### src/rtl/pdm_cic_decoder_pkg.sv
// Shared constants and width helpers for the 3rd-order CIC PDM decoder.
// Accumulator width and output shift derive from the decimation ratio.
package pdm_pkg;

   localparam int CIC_ORDER = 3;

   function automatic int cic_acc_width(input int decim_log2);
      return CIC_ORDER * decim_log2 + 1;
   endfunction

   function automatic int cic_shift(input int decim_log2,
                                    input int sample_w);
      return CIC_ORDER * decim_log2 - sample_w;
   endfunction

endpackage

### src/rtl/pdm_cic_decoder_if.sv
// Sample delivery bus: valid/ready sample port plus sticky overrun flag.
// master = decoder side, slave = consumer side.
interface pdm_cic_decoder_if #(
   parameter int SAMPLE_W = 8
);

   logic [SAMPLE_W-1:0] sample_out;
   logic                sample_valid;
   logic                sample_ready;
   logic                overrun;
   logic                overrun_clr;

   modport master (
      output sample_out,
      output sample_valid,
      output overrun,
      input  sample_ready,
      input  overrun_clr
   );

   modport slave (
      input  sample_out,
      input  sample_valid,
      input  overrun,
      output sample_ready,
      output overrun_clr
   );

endinterface

### src/rtl/pdm_cic_decoder_integrator.sv
// One CIC integrator: W-bit enabled accumulator, modulo 2^W wraparound.
// Async active-high reset clears the running sum.
module cic_integrator_stage #(
   parameter int W = 19
) (
   input  logic         clk,
   input  logic         rst,
   input  logic         en,
   input  logic [W-1:0] din,
   output logic [W-1:0] acc
);

   always_ff @(posedge clk or posedge rst) begin
      if (rst) begin
         acc <= '0;
      end else if (en) begin
         acc <= acc + din;
      end
   end

endmodule

### src/rtl/pdm_cic_decoder.sv
// PDM to PCM decoder: 3rd-order CIC decimator, saturating scale, sample port.
// Define PDM_IN_SYNC_EN to put a 2-flop synchronizer on pdm_in.
module pdm_cic_decoder
   import pdm_pkg::*;
#(
   parameter int DECIM_LOG2 = 6,
   parameter int SAMPLE_W   = 8
) (
   input  logic                  clk,
   input  logic                  rst,
   input  logic                  ena,
   input  logic                  pdm_in,
   pdm_cic_decoder_if.master     sbus
);

   localparam int W     = cic_acc_width(DECIM_LOG2);
   localparam int SHIFT = cic_shift(DECIM_LOG2, SAMPLE_W);

   logic                  x;
   logic [W-1:0]          i1;
   logic [W-1:0]          i2;
   logic [W-1:0]          i3;
   logic [DECIM_LOG2-1:0] cnt;
   logic                  dec_edge;
   logic [W-1:0]          d1;
   logic [W-1:0]          d2;
   logic [W-1:0]          d3;
   logic [W-1:0]          c1;
   logic [W-1:0]          c2;
   logic [W-1:0]          c3;
   logic [SAMPLE_W:0]     v;
   logic [SAMPLE_W-1:0]   sat;
   logic                  ovr_set;

`ifdef PDM_IN_SYNC_EN
   logic [1:0] sync_q;

   always_ff @(posedge clk or posedge rst) begin
      if (rst) begin
         sync_q <= '0;
      end else begin
         sync_q <= {sync_q[0], pdm_in};
      end
   end

   assign x = sync_q[1];
`else
   assign x = pdm_in;
`endif

   cic_integrator_stage #(.W(W)) u_int1 (
      .clk (clk),
      .rst (rst),
      .en  (ena),
      .din ({{(W-1){1'b0}}, x}),
      .acc (i1)
   );

   cic_integrator_stage #(.W(W)) u_int2 (
      .clk (clk),
      .rst (rst),
      .en  (ena),
      .din (i1),
      .acc (i2)
   );

   cic_integrator_stage #(.W(W)) u_int3 (
      .clk (clk),
      .rst (rst),
      .en  (ena),
      .din (i2),
      .acc (i3)
   );

   always_ff @(posedge clk or posedge rst) begin
      if (rst) begin
         cnt <= '0;
      end else if (ena) begin
         cnt <= cnt + 1'b1;
      end
   end

   assign dec_edge = ena && (cnt == {DECIM_LOG2{1'b1}});

   // Combs run at the decimated rate on the pre-update integrator value.
   always_comb begin
      c1 = i3 - d1;
      c2 = c1 - d2;
      c3 = c2 - d3;
   end

   always_ff @(posedge clk or posedge rst) begin
      if (rst) begin
         d1 <= '0;
         d2 <= '0;
         d3 <= '0;
      end else if (dec_edge) begin
         d1 <= i3;
         d2 <= c1;
         d3 <= c2;
      end
   end

   // Full scale lands exactly on bit SAMPLE_W, so clip it to all-ones.
   assign v   = c3[SHIFT +: SAMPLE_W+1];
   assign sat = v[SAMPLE_W] ? {SAMPLE_W{1'b1}} : v[SAMPLE_W-1:0];

   assign ovr_set = dec_edge && sbus.sample_valid && !sbus.sample_ready;

   always_ff @(posedge clk or posedge rst) begin
      if (rst) begin
         sbus.sample_out   <= '0;
         sbus.sample_valid <= 1'b0;
      end else if (dec_edge) begin
         sbus.sample_out   <= sat;
         sbus.sample_valid <= 1'b1;
      end else if (sbus.sample_valid && sbus.sample_ready) begin
         sbus.sample_valid <= 1'b0;
      end
   end

   always_ff @(posedge clk or posedge rst) begin
      if (rst) begin
         sbus.overrun <= 1'b0;
      end else if (ovr_set) begin
         sbus.overrun <= 1'b1;
      end else if (sbus.overrun_clr) begin
         sbus.overrun <= 1'b0;
      end
   end

endmodule
### src/flat_wrapper.sv
// flat-port wrapper written by rule: the top's interface ports become plain ports
module pdm_cic_decoder_flat import pdm_pkg::*;
#(
   parameter int DECIM_LOG2 = 6,
   parameter int SAMPLE_W   = 8
)
  (clk, rst, ena, pdm_in, sbus_sample_out, sbus_sample_valid, sbus_overrun, sbus_sample_ready, sbus_overrun_clr);
  pdm_cic_decoder_if #(.SAMPLE_W(SAMPLE_W)) sbus_i ();
  input  logic clk;
  input  logic rst;
  input  logic ena;
  input  logic pdm_in;
  output wire logic [$bits(sbus_i.sample_out)-1:0] sbus_sample_out;
  output wire logic [$bits(sbus_i.sample_valid)-1:0] sbus_sample_valid;
  output wire logic [$bits(sbus_i.overrun)-1:0] sbus_overrun;
  input wire logic [$bits(sbus_i.sample_ready)-1:0] sbus_sample_ready;
  input wire logic [$bits(sbus_i.overrun_clr)-1:0] sbus_overrun_clr;
  assign sbus_sample_out = sbus_i.sample_out;
  assign sbus_sample_valid = sbus_i.sample_valid;
  assign sbus_overrun = sbus_i.overrun;
  assign sbus_i.sample_ready = sbus_sample_ready;
  assign sbus_i.overrun_clr = sbus_overrun_clr;
  pdm_cic_decoder #(.DECIM_LOG2(DECIM_LOG2), .SAMPLE_W(SAMPLE_W)) u_core (.clk(clk), .rst(rst), .ena(ena), .pdm_in(pdm_in), .sbus(sbus_i));
endmodule
### config.mk
export PLATFORM = ihp-sg13g2
export DESIGN_NAME = pdm_cic_decoder_flat
export DESIGN_NICKNAME = d
export VERILOG_FILES = /design/src/rtl/pdm_cic_decoder_pkg.sv /design/src/rtl/pdm_cic_decoder_if.sv /design/src/rtl/pdm_cic_decoder_integrator.sv /design/src/rtl/pdm_cic_decoder.sv /design/src/flat_wrapper.sv
export SDC_FILE = /design/constraint.sdc
export NUM_CORES = 1
export LEC_CHECK = 0
export BUFFER_PORTS_ARGS = -buffer_cell sg13g2_buf_4
export CORE_MARGIN = 22
export CORE_UTILIZATION = 40
export CTS_BUF_LIST = sg13g2_buf_4 sg13g2_buf_8
export CTS_CLUSTER_DIAMETER = 40
export CTS_CLUSTER_SIZE = 8
export DETAILED_ROUTE_END_ITERATION = 8
export SLEW_MARGIN = 20
export SYNTH_ARGS = -nofsm -noshare
export SYNTH_HDL_FRONTEND = slang
export SYNTH_SLANG_ARGS = --single-unit
### constraint.sdc
create_clock -name clk -period 4.2 [get_ports clk]
set_clock_uncertainty 0.2 [all_clocks]
set_input_delay 0 -clock clk [delete_from_list [all_inputs] [get_ports clk]]
set_output_delay 0 -clock clk [all_outputs]
set_load 0.01 [all_outputs]
### Word level (Yosys, flattened, before mapping)

Index checks and enable logic that the tools add are counted.

| cells by class | value |
|---|---|
| add/subtract/negate cells | 7 |
| reductions and logical operators | 7 |
| equality and inequality tests | 1 |
| multiplexer cells | 5 |

Operator list:

| cell | count |
|---|---|
| subtractor 19 bit | 3 |
| adder 19 bit | 2 |
| adder 19 x 1 -> 19 bit | 1 |
| 2-to-1 mux 8 bit | 1 |
| adder 6 x 1 -> 6 bit (second input constant) | 1 |
| equality test 6 bit (second input constant) | 1 |
| logical AND 1 bit | 4 |
| 2-to-1 mux 1 bit | 4 |
| nonzero test 2 bit | 2 |
| zero test 1 bit | 1 |

| storage, ports and cells | value |
|---|---|
| output and inout port bits | 10 |
| logic and storage cells | 30 |
| input port bits | 6 |
| bits in registers | 130 |

### Logic depth before layout (Yosys ltp)

Gate-level depths: netlist of the first run.

| depth | value |
|---|---|
| word-level depth | 5 |
| mapped depth | 26 |
| mapped depth without buffers | 20 |

### By module

Synthesis of the first run repeated with hierarchy kept, for this count alone.

| second synthesis, totals | value |
|---|---|
| cell total of the unflattened synthesis | 1,314 |
| area total of the unflattened synthesis | 18,260.8 um^2 |

By module, submodules not included:

| module | area each (um^2) | times used | cells each | sequential area each (um^2) |
|---|---|---|---|---|
| pdm_cic_decoder | 10,341.4 | 1 | 759 | 3,576.2 |
| cic_integrator_stage | 2,639.8 | 3 | 185 | 930.8 |

### Least setup slack after synthesis of the first run

Ideal clock, no wire load.

| timing path | value |
|---|---|
| kind | register -> register |
| start point | register u_core.u_int3.acc[1] |
| end point | register, netlist name u_core.sbus.sample_out[1] |
| setup time | 0.131 ns |
| data required time | 3.869 ns |
| arrival time | 3.256 ns |
| cell stages (with the launch flop) | 27 |
| period minus slack after synthesis | 3.587 ns |
| slack | 0.613 ns |
| path buffers | 6 |
| path through | dfrbpq_1 > buf_16 > nand2b_2 > a221oi_1 > buf_4 > o21ai_1 > buf_4 > a221oi_1 > buf_2 > a21oi_2 > a21o_1 > or4_1 > buf_4 > a22oi_1 > nand2b_1 > nand3_1 > a221oi_1 > buf_4 > nor4_1 > nor4_2 > nand3_1 > a21oi_2 > xnor2_1 > xor2_1 > a221oi_1 > nor3_2 > a22oi_1 |

| between the ends | value |
|---|---|
| word-level cells in the longest chain between the ends | 4 |

Ends and longest elaborated chain:

| item | RTL line | source |
|---|---|---|
| from (decl) | pdm_cic_decoder_integrator.sv:10 | `output logic [W-1:0] acc` |
| from (signal assigned) | pdm_cic_decoder_integrator.sv:17 | `acc <= acc + din;` |
| subtractor 19 bit | pdm_cic_decoder.sv:87 | `c1 = i3 - d1;` |
| subtractor 19 bit | pdm_cic_decoder.sv:88 | `c2 = c1 - d2;` |
| subtractor 19 bit | pdm_cic_decoder.sv:89 | `c3 = c2 - d3;` |
| 2-to-1 mux 8 bit | pdm_cic_decoder.sv:106 | `assign sat = v[SAMPLE_W] ? {SAMPLE_W{1'b1}} : v[SAMPLE_W-1:0];` |

No other way between the ends.
A chain may end at the register's enable or synchronous reset.

### Final worst setup path of the first run

| timing path | value |
|---|---|
| start point | register u_core.d1[0] |
| end point | register, netlist name u_core.sbus.sample_out[6] |

| between the ends | value |
|---|---|
| word-level cells in the longest chain between the ends | 4 |

Ends and longest elaborated chain:

| item | RTL line | source |
|---|---|---|
| from (decl) | pdm_cic_decoder.sv:25 | `logic [W-1:0] d1;` |
| from (signal assigned) | pdm_cic_decoder.sv:98 | `d1 <= i3;` |
| subtractor 19 bit | pdm_cic_decoder.sv:87 |  |
| subtractor 19 bit | pdm_cic_decoder.sv:88 |  |
| subtractor 19 bit | pdm_cic_decoder.sv:89 |  |
| 2-to-1 mux 8 bit | pdm_cic_decoder.sv:106 |  |

No other way between the ends.

==> results.md, run 1 <==
* Outcome: finished, violations left
* Failing checks: fanout limit
* Max-fanout violation count at 1
* DR DRC count at 0
* Port Buffers at 15
* Worst hold stages at 1
* Synth area leader: dfrbpq_1
* Period minus WS final at 3980 ps
* Hold crit path type: register to register
* Critical Path Sink Type: register
* Dpl ws at -119 ps
* Vias at ~8.6k
* Initial antenna violation count at 0
* Seq cells post-synth at 130
* Top cells by area, synth: dfrbpq_1 35%, xnor2_1 9.5%, o21ai_1 6.1%, nand2_1 5.9%, nor2_1 3.3%
* Metal4 routed WL at approximately 590 microns
* R2r setup slk at roughly 220 ps
* Cells after Synth at 1311
* Final nets at approximately 1.4k
* Yosys warning count at 1
* Die Span X at approximately 260 microns
* Relative slew slack at 86.0%
* Max-cap violations at 0
* # H-tree levels at 5
* Slew Viols, Final at 0
* Worst-margin pin slew at around 350 ps
* Gr ovfl total at 0
* Die area at ~0.067 sq mm
* Largest net degree at the start of global routing at 17
* Post-route ant nets at 0
* Launch point of the worst reg-to-reg path: u_core.d1[0]$_DFFE_PP0P_
* Setup-failing EPs final at 0
* CP Launch Type: register
* GRT Overall Usage at under 10%
* Worst hold slack at just under 80 ps
* Syn nets at ~1.3k
* Final Instance Count excl. Fillers at 1403
* Skew-Pair Late Insertion Delay at around 300 ps
* R2r worst-path depth at 26
* Most frequent cells in the layout: 150 x nand2_1, 125 x dfrbpq_1, 123 x o21ai_1
* Setup Crit Path Kind: register to register
* Drt pass-1 iters at 5
* CTS buffer count at 49
* # fillers at approximately 2.8k
* Placed Cells at around 1.3k
* Initial Util at about two fifths
* Number of global-route vias before repair at roughly 8.5k
* Io pins at 16
* Vias per cell at 6.14
* Root Buffer: buf_8
* Sequential fraction of the synthesis area at between 30% and 40%
* Core Area at between 0.04 and 0.05 sq mm
* CP max stage delay at 270 ps
* Power, Total at just over 7 mW
* Final wirelength at around 28 mm
* Syn avg cell area at around 14 sq um
* Share of post-route cells with drive strength above 1 at 8.41%
* GP Congestion at between 0.4 and 0.5
* CTS tree: done
* Clk sinks at 130
* Area grow syn2layout at 7.18%
* Final Hold Fails at 0
* Cell row count at 56
* Routed wl Metal3 at 11.8 mm
* Final setup margin at ~220 ps
* Largest buffer count on any clock path at 3
* Crit path DAT at 3950 ps
* WL/cell at about 20 microns
* Leak at roughly 1700 nW
* Post-Synthesis Cell Area at 0.0183 sq mm
* DR iter-0 viols at 401
* Cell repeated most along the worst path: a221oi_1
* Maximum VDD drop at slightly above 8000 uV
* PwrDens at 359 mW/mm^2
* Worst EP required at 4170 ps
* Hold Crit Start: u_core.cnt[2]$_DFFE_PP0P_
* Share of the synthesized area in the top cell type at about a third
* CP Max Fanout at 7
* CP max-delay cell: a221oi_1
* Tapcells at 0
* Clock-pin slew on the worst setup and hold paths at roughly 30 ps
* Die height at between 200 and 300 microns
* Tcrit/Tclk final at between 90% and 100%
* Fmax at 251 MHz
* Metal2 wire length at 15.4 mm
* HPWL after DPL at roughly 21 mm
* Most common library cell in the layout ignoring fill and taps: nand2_1
* Synth unique cells at 43
* Reg2Reg Capture Point: u_core.sbus.sample_out[6]$_DFFE_PP0P_
* Hold Path End: u_core.cnt[2]$_DFFE_PP0P_
* First-pass GRT wire length at ~47 mm
* ANT cells at 0
cells in the mapped netlist, drive strengths merged:
library cell and instances:
nand2 153, dfrbpq 130, o21ai 123, xnor2 120, buf 112, nor2 87, a21oi 71, inv 65
nand3 56, xor2 39, and2 38, nand2b 38, nor3 37, or2 33, a221oi 31, a21o 28
a22oi 25, nor4 23, nand4 18, nor2b 18, or3 15, and3 14, mux2 13, nand3b 10
and4 7, or4 7
how the worst max path moves through the flow:
| stage | from | endpoint | slack, ps | depth (start not counted) |
|---|---|---|---|---|
| 2_1_floorplan | u_core.u_int3.acc[1]$_DFFE_PP0P_ | u_core.sbus.sample_out[1]$_DFFE_PP0P_ | 610 | 26 |
| 3_3_place_gp | u_core.u_int3.acc[1]$_DFFE_PP0P_ | u_core.sbus.sample_out[2]$_DFFE_PP0P_ | 90 | 22 |
| 3_5_place_dp | u_core.u_int3.acc[1]$_DFFE_PP0P_ | u_core.sbus.sample_out[1]$_DFFE_PP0P_ | -120 | 22 |
| 4_1_cts | u_core.u_int3.acc[1]$_DFFE_PP0P_ | u_core.sbus.sample_out[1]$_DFFE_PP0P_ | 5 | 22 |
| 5_1_grt | u_core.u_int3.acc[1]$_DFFE_PP0P_ | u_core.sbus.sample_out[3]$_DFFE_PP0P_ | -40 | 25 |
| 6_report | u_core.d1[0]$_DFFE_PP0P_ | u_core.sbus.sample_out[6]$_DFFE_PP0P_ | 220 | 26 |
state kept, by name, indices dropped and copies added (netlist names), 6 cells and up:
register and flops:
u_core.u_int1.acc 19, u_core.u_int3.acc 19, u_core.sbus.sample_out 8, u_core.d1 19, u_core.d3 19, u_core.u_int2.acc 19, u_core.cnt 6, u_core.d2 19
timing repair:
action / 4_1_cts / 5_1_grt
endpoints found under the hold margin: 19 / 0
pin swaps: 2 / 34
hold buffers: 7 / 0
setup buffers: 4 / 44
gates resized for setup: 0 / 13
setup endpoints to repair: 8 / 8
report_power, final:
group	switching, mW	internal (mW)
logic	1.95	1.52
registers	0.227	2.09
clock network	0.414	0.853
total	2.59	4.46
final cells by class:
| class | count | area (sq um) | area share (%) |
|---|---|---|---|
| multi-input combinational | 1004 | 10400 | 53.0 |
| sequential | 130 | 6380 | 32.5 |
| timing repair buffer | 153 | 1330 | 6.76 |
| clock buffer | 49 | 1160 | 5.88 |
| inverter | 65 | 357 | 1.82 |
| clock inverter | 2 | 10.9 | 0.0554 |
per-stage QoR:
stage / setup TNS [ps] / cell area (sq um) / utilization (%)
6_report: 0 / 19600 / 43.4
5_1_grt: -276 / 19600 / 43.4
4_1_cts: 0 / 19300 / 42.6
3_5_place_dp: -815 / 17900 / 39.7
3_3_place_gp: 0 / 17900 / 39.7
2_1_floorplan: 0 / 18300 / -
logic make-up after synthesis:
family          share of synthesized area [%]
buf+inv                                  8.52
flops                                    34.8
compound gates                           15.6
mux                                      1.30
xor+xnor                                 12.6
simple gates                             27.2
worst max-delay path: cells and delay by family (launching register included):
kind	cells	cell delay [ps]
AO/OA/AOI/OAI	11	1320
AND/OR/NAND/NOR	6	950
buffers and inverters	6	640
XOR/XNOR	3	530
flip-flops	1	200
metal layers:
| layer | track usage [%] | up-vias | share of wire, % |
|---|---|---|---|
| Metal1 | - | 4723 | - |
| Metal2 | 14.2 | 3734 | 55 |
| Metal3 | 8.80 | 152 | 43 |
| Metal4 | 0.0265 | 4 | 2.1 |
| Metal5 | 0 | - | 0.029 |
No activity file was read; power rests on OpenSTA's default activity.
==> run 2: changes to the inputs <==
--- a/config.mk
+++ b/config.mk
@@ -10,7 +10,8 @@
 export CORE_UTILIZATION = 40
 export CTS_BUF_LIST = sg13g2_buf_4 sg13g2_buf_8
-export CTS_CLUSTER_DIAMETER = 40
+export CTS_CLUSTER_DIAMETER = 60
 export CTS_CLUSTER_SIZE = 8
 export DETAILED_ROUTE_END_ITERATION = 8
+export RECOVER_POWER = 100
 export SLEW_MARGIN = 20
 export SYNTH_ARGS = -nofsm -noshare
==> constraint.sdc (replaced) <==
create_clock -name clk -period 4.2 [get_ports clk]
set_clock_uncertainty 0.2 [all_clocks]
set_input_delay 0.84 -clock clk [delete_from_list [all_inputs] [get_ports clk]]
set_output_delay 0.84 -clock clk [all_outputs]
set_load 0.01 [all_outputs]
==> run 2 against run 1 <==
- the flow still finishes with violations (fanout limit)
- register-to-register slack got worse by 60 ps
- first-iteration DRC count grew 20%
- routed wire length grew 1.9%
- design area shrank 0.85%
==> results.md, run 2 (synthesis results as in run 1) <==
* Outcome: finished, violations left
* Failing checks: fanout limit
* Largest buffer count on any clock path at 3
* Setup Crit Path Kind: register to register
* Initial antenna violation count at 0
* First-pass GRT wire length at roughly 48 mm
* CP max-delay cell: a221oi_1
* Vias per cell at approximately 6.3
* R2r setup slk at about 160 ps
* Critical Path Sink Type: register
* ANT cells at 0
* # fillers at between 2k and 3k
* Initial Util at about 41%
* CP Launch Type: register
* WP depth at 27
* # H-tree levels at 5
* Core Area at between 0.04 and 0.05 sq mm
* Setup-failing EPs final at 0
* GP Congestion at about 0.46
* Final wirelength at between 20 and 30 mm
* HPWL after DPL at 21.0 mm
* DR DRC count at 0
* Worst-margin pin slew at 332 ps
* DR iter-0 viols at 480
* Skew-Pair Late Insertion Delay at 300 ps
* Cell row count at 56
* R2r worst-path depth at 27
* NetSw at 2.61 mW
* Hold Crit Start: u_core.d3[2]$_DFFE_PP0P_
* Area grow syn2layout at 6.27%
* Worst hold slack at between 70 and 80 ps
* Gr ovfl total at 0
* Dpl ws at -80.8 ps
* CP max stage delay at 250 ps
* Leak at roughly 1700 nW
* Fmax at roughly 250 MHz
* Most common library cell in the layout ignoring fill and taps: nand2_1
* Most frequent cells in the layout: 150 x nand2_1, 128 x dfrbpq_1, 123 x o21ai_1
* Vias at just under 9k
* Family with the most delay on the worst path: compound AO/OA/AOI/OAI gates
* GRT Overall Usage at between 5 and 6%
* Die Span X at 258 microns
* CP Max Fanout at 7
* Final setup margin at around 160 ps
* Sequential share of power at 32.9%
* Drt pass-1 iters at 7
* Hold Path End: u_core.d3[2]$_DFFE_PP0P_
* Worst hold stages at 2
* Power Internal at 4.42 mW
* Power, Total at between 7 and 8 mW
* Io pins at 16
* Period minus WS final at 4040 ps
* Final Hold Fails at 0
* Number of global-route vias before repair at about 8.5k
* Root Buffer: buf_8
* WL/cell at 20.3 microns
* Combinational share of power at around 49%
* Final nets at between 1k and 1.5k
* Worst EP required at 4170 ps
* CTS tree: done
* Largest net degree at the start of global routing at 17
* Clock-pin slew on the worst setup and hold paths at 20 ps
* PwrDens at 361 mW/mm^2
* Tapcells at 0
* Max-cap violations at 0
* Relative slew slack at approximately 87%
* Tcrit/Tclk final at approximately 96%
* Cts hold-fix bufs at 0
* Clock share of power at between 10% and 20%
* Port Buffers at 15
* Net Sw Frac at ~37%
* Max-fanout violation count at 1
* Maximum VDD drop at 9130 uV
* CTS buffer count at 49
* Clk sinks at 130
* Final design utilization at 43.1%
* Post-route ant nets at 0
* Reg2Reg Capture Point: u_core.sbus.sample_out[4]$_DFFE_PP0P_
* Launch point of the worst reg-to-reg path: u_core.d1[0]$_DFFE_PP0P_
* Crit path DAT at approximately 4000 ps
* Hold crit path type: register to register
* Slew Viols, Final at 0
* Die area at around 0.067 sq mm
* Share of post-route cells with drive strength above 1 at roughly 7.4%
* Crit path buffers/inverters at 8
* Die height at between 200 and 300 microns
run 2: cell count changes in the layout (fill, tap and decap cells not counted), sizes merged:
| cell | change |
|---|---|
| dlygate4sd2 | +8 |
| buf | -10 |
| dlygate4sd3 | -7 |
run 2: metrics by stage:
step | cell area [sq um] | cells | setup TNS, ps
floorplan | 18300 | 1311 | 0
global placement | 17900 | 1298 | 0
detailed placement | 17900 | 1298 | -534
CTS | 19100 | 1352 | 0
global route | 19500 | 1394 | -1110
finish | 19500 | 1394 | 0
run 2: repair_timing:
action / in CTS / in global routing
resized for setup: 0 / 9
pin swaps: 2 / 27
setup buffers: 3 / 42
setup endpoints to repair: 7 / 8
run 2: power by group through the flow:
stage          sequential [mW]  combinational (mW)  clock, mW
3_5_place_dp              2.33                3.22          0
2_1_floorplan             2.20                2.98          0
3_3_place_gp              2.31                3.14          0
4_1_cts                   2.32                3.24       1.28
5_1_grt                   2.36                3.85       1.35
6_report                  2.31                3.45       1.26
run 2: worst max-delay path by stage:
stage	startpoint	to	slack (ps)
floorplan	u_core.u_int3.acc[1]$_DFFE_PP0P_	u_core.sbus.sample_out[1]$_DFFE_PP0P_	610
global placement	u_core.u_int3.acc[1]$_DFFE_PP0P_	u_core.sbus.sample_out[2]$_DFFE_PP0P_	100
detailed placement	u_core.u_int3.acc[1]$_DFFE_PP0P_	u_core.sbus.sample_out[5]$_DFFE_PP0P_	-80
CTS	u_core.u_int3.acc[1]$_DFFE_PP0P_	u_core.sbus.sample_out[5]$_DFFE_PP0P_	10
global route	u_core.d1[0]$_DFFE_PP0P_	u_core.sbus.sample_out[3]$_DFFE_PP0P_	-150
finish	u_core.d1[0]$_DFFE_PP0P_	u_core.sbus.sample_out[4]$_DFFE_PP0P_	160
run 2: worst register-to-register path, delay by kind of cell (launching register included):
| family | cells | stage delay [ps] |
|---|---|---|
| xor+xnor | 2 | 420 |
| simple gates | 7 | 880 |
| flops | 1 | 220 |
| compound gates | 10 | 1280 |
| buf+inv | 8 | 930 |
run 2: area by class of cell:
cell class	count	area (sq um)	share of cell area [%]
Multi-Input combinational cell	1004	10400	53.4
Sequential cell	130	6370	32.7
Inverter	65	359	1.84
Clock buffer	49	1160	5.93
Timing Repair Buffer	144	1170	6.02
Clock inverter	2	10.9	0.0559
run 2: layer usage:
| layer | track usage [%] | up-vias | wire [microns] | part of all wire [%] |
|---|---|---|---|---|
| Metal5 | 0 | - | 8 | 0.028 |
| Metal4 | 0.0464 | 2 | 971 | 3.4 |
| Metal3 | 8.81 | 219 | 11800 | 42 |
| Metal2 | 14.6 | 3824 | 15500 | 55 |
| Metal1 | - | 4719 | - | - |
==> run 3: changes to the inputs <==
Settings changed: CORE_ASPECT_RATIO set to 1.2, CORE_UTILIZATION 40 to 65, PLACE_DENSITY set to 0.84.
==> run 3 against run 2 <==
- die area fell by 32%
- design area rose by 0.26%
- maximum frequency fell by 0.33%
- highest routed layer unchanged
- the flow still finishes with violations (fanout limit)
- global-route usage rose by 2.9 points
- first-iteration DRC count rose by 26%
- worst hold slack improved by 2.3 ps
- combinational power rose by 2%
- worst setup slack got worse by 13 ps
==> results.md, run 3 (synthesis results as in run 1) <==
* # fillers at about 1.3k
* Cts hold-fix bufs at 0
* Vias at a little under 9k
* Multi-input combinational cell area at between 0.01 and 0.015 sq mm
* Period minus WS final at 4050 ps
* First-pass GRT wire length at 48.0 mm
* Post-route ant nets at 0
* CTS tree: done
* Setup-failing EPs final at 0
* Final Hold Fails at 0
* Final nets at 1405
* Tcrit/Tclk final at 96.5%
* CTS buffer count at 49
* Largest net degree at the start of global routing at 17
* Number of global-route vias before repair at 8429
* HPWL after DPL at 21.3 mm
* CP Max Fanout at 7
* Die height at 228 microns
* Worst-margin pin slew at 434 ps
* GRT Overall Usage at 8.59%
* Drt pass-1 iters at 4
* Slew Viols, Final at 0
* Largest buffer count on any clock path at 3
* Initial Util at between 60 and 70%
* Failing checks: fanout limit
* Final wirelength at approximately 30 mm
* Placed Cells at between 1k and 1.5k
* DR DRC count at 0
* Gr ovfl total at 0
* Hold crit path type: register to register
* Share of post-route cells with drive strength above 1 at around 7.9%
* Critical Path Sink Type: register
* Most frequent cells in the layout: 150 x nand2_1, 126 x dfrbpq_1, 123 x o21ai_1, 123 x buf_1, 120 x xnor2_1
* Worst hold stages at 1
* Leak at roughly 640 nW
* Clock-pin slew on the worst setup and hold paths at ~30 ps
* Skew-Pair Late Insertion Delay at 300 ps
* Storage cell area at roughly 0.0064 sq mm
* Setup Crit Path Kind: register to register
* Most common library cell in the layout ignoring fill and taps: nand2_1
* Cell row count at 48
* Maximum VDD drop at between 6000 and 7000 uV
* Final Instance Count excl. Fillers at 1399
* Outcome: finished, violations left
* # H-tree levels at 5
* WL/cell at 20.9 microns
* Crit path DAT at roughly 4000 ps
* R2r worst-path depth at 27
* Core Area at between 0.02 and 0.03 sq mm
* CP Launch Type: register
* Fmax at between 200 and 250 MHz
* Tapcells at 0
* Port Buffers at 15
* ANT cells at 0
* Io pins at 16
* Setup TNS Final at 0 ps
* Clk sinks at 130
* PwrDens at ~360 mW/mm^2
* Initial antenna violation count at 0
* Worst EP required at about 4200 ps
* Relative slew slack at approximately 83%
* DR iter-0 viols at between 600 and 700
* GP Congestion at 0.509
* Max-cap violations at 0
* Root Buffer: buf_8
* Vias per cell at 6.38
* Max-fanout violation count at 1
* Die area at roughly 0.045 sq mm
* Die Span X at between 150 and 200 microns
* Area grow syn2layout at 6.54%
[run 3: cell count changes in the layout (fill, tap and decap cells not counted), sizes merged]
cell	previous run	this run
buf	185	190
[run 3: timing repair]
item / in CTS / in global routing
resized for setup: 0 / 15
pin swaps: 4 / 43
setup endpoints to repair: 8 / 8
setup buffers: 7 / 43
hold endpoints to repair: 0 / 0
gates cloned: 0 / 0
[run 3: critical path, cell delays in order, from the launching register on]
cell and delay [ps]:
dfrbpq_2 200, nand2b_2 120, a221oi_1 150, buf_2 130, buf_1 90, o21ai_1 80, a221oi_1 140, buf_1 140
buf_1 120, a221oi_1 50, a21o_1 130, or4_1 250, a22oi_1 170, nand2b_1 120, nand3_1 140, a221oi_1 160
buf_2 120, buf_2 90, nor4_1 60, nor4_2 220, nand3_1 160, a21oi_2 100, xnor2_1 150, xor2_1 230
a221oi_1 100, nor3_2 130, buf_8 110, a22oi_1 60
[run 3: final timing paths]
check                                                         to                 startpoint  slack, ps
setup / recovery           u_core.sbus.sample_out[4]$_DFFE_PP0P_   u_core.d1[1]$_DFFE_PP0P_        150
hold / removal                         u_core.cnt[2]$_DFFE_PP0P_  u_core.cnt[2]$_DFFE_PP0P_         80
setup reg to reg           u_core.sbus.sample_out[4]$_DFFE_PP0P_   u_core.d1[1]$_DFFE_PP0P_        150
hold reg to reg                        u_core.cnt[2]$_DFFE_PP0P_  u_core.cnt[2]$_DFFE_PP0P_         80
max in group asynchronous       u_core.u_int2.acc[2]$_DFFE_PP0P_                        rst       2170
min in group asynchronous      u_core.u_int3.acc[18]$_DFFE_PP0P_                        rst        890
[run 3: power breakdown]
| part | switching, mW | internal (mW) |
|---|---|---|
| registers | 0.231 | 2.09 |
| clock network | 0.410 | 0.852 |
| logic | 2.03 | 1.50 |
[run 3: layer usage]
metal   track usage [%]  vias up  routed length (microns)
Metal1                -     4731                        -
Metal2             23.4     3869                    16400
Metal3             11.8      322                    11100
Metal4            0.541        5                     1780
Metal5                0        -                        6
[run 3: per-stage QoR]
stage | hold slack [ps] | instance area [sq um] | power [mW] | worst slack [ps] | utilization [%]
floorplan | 59.1 | 18300 | 5.18 | 613 | -
global placement | 73.9 | 17900 | 5.42 | 125 | 64.6
detailed placement | 75.6 | 17900 | 5.56 | -99.7 | 64.6
CTS | 84.0 | 19200 | 6.88 | 2.07 | 69.0
global route | 100 | 19500 | 7.57 | -131 | 70.3
finish | 79.7 | 19500 | 7.11 | 148 | 70.3
[run 3: layout make-up]
class | count | area share (%)
multi-input combinational | 1004 | 53.4
clock buffer | 49 | 5.92
timing repair buffer | 149 | 6.16
clock inverter | 2 | 0.0558
inverter | 65 | 1.84
sequential | 130 | 32.7
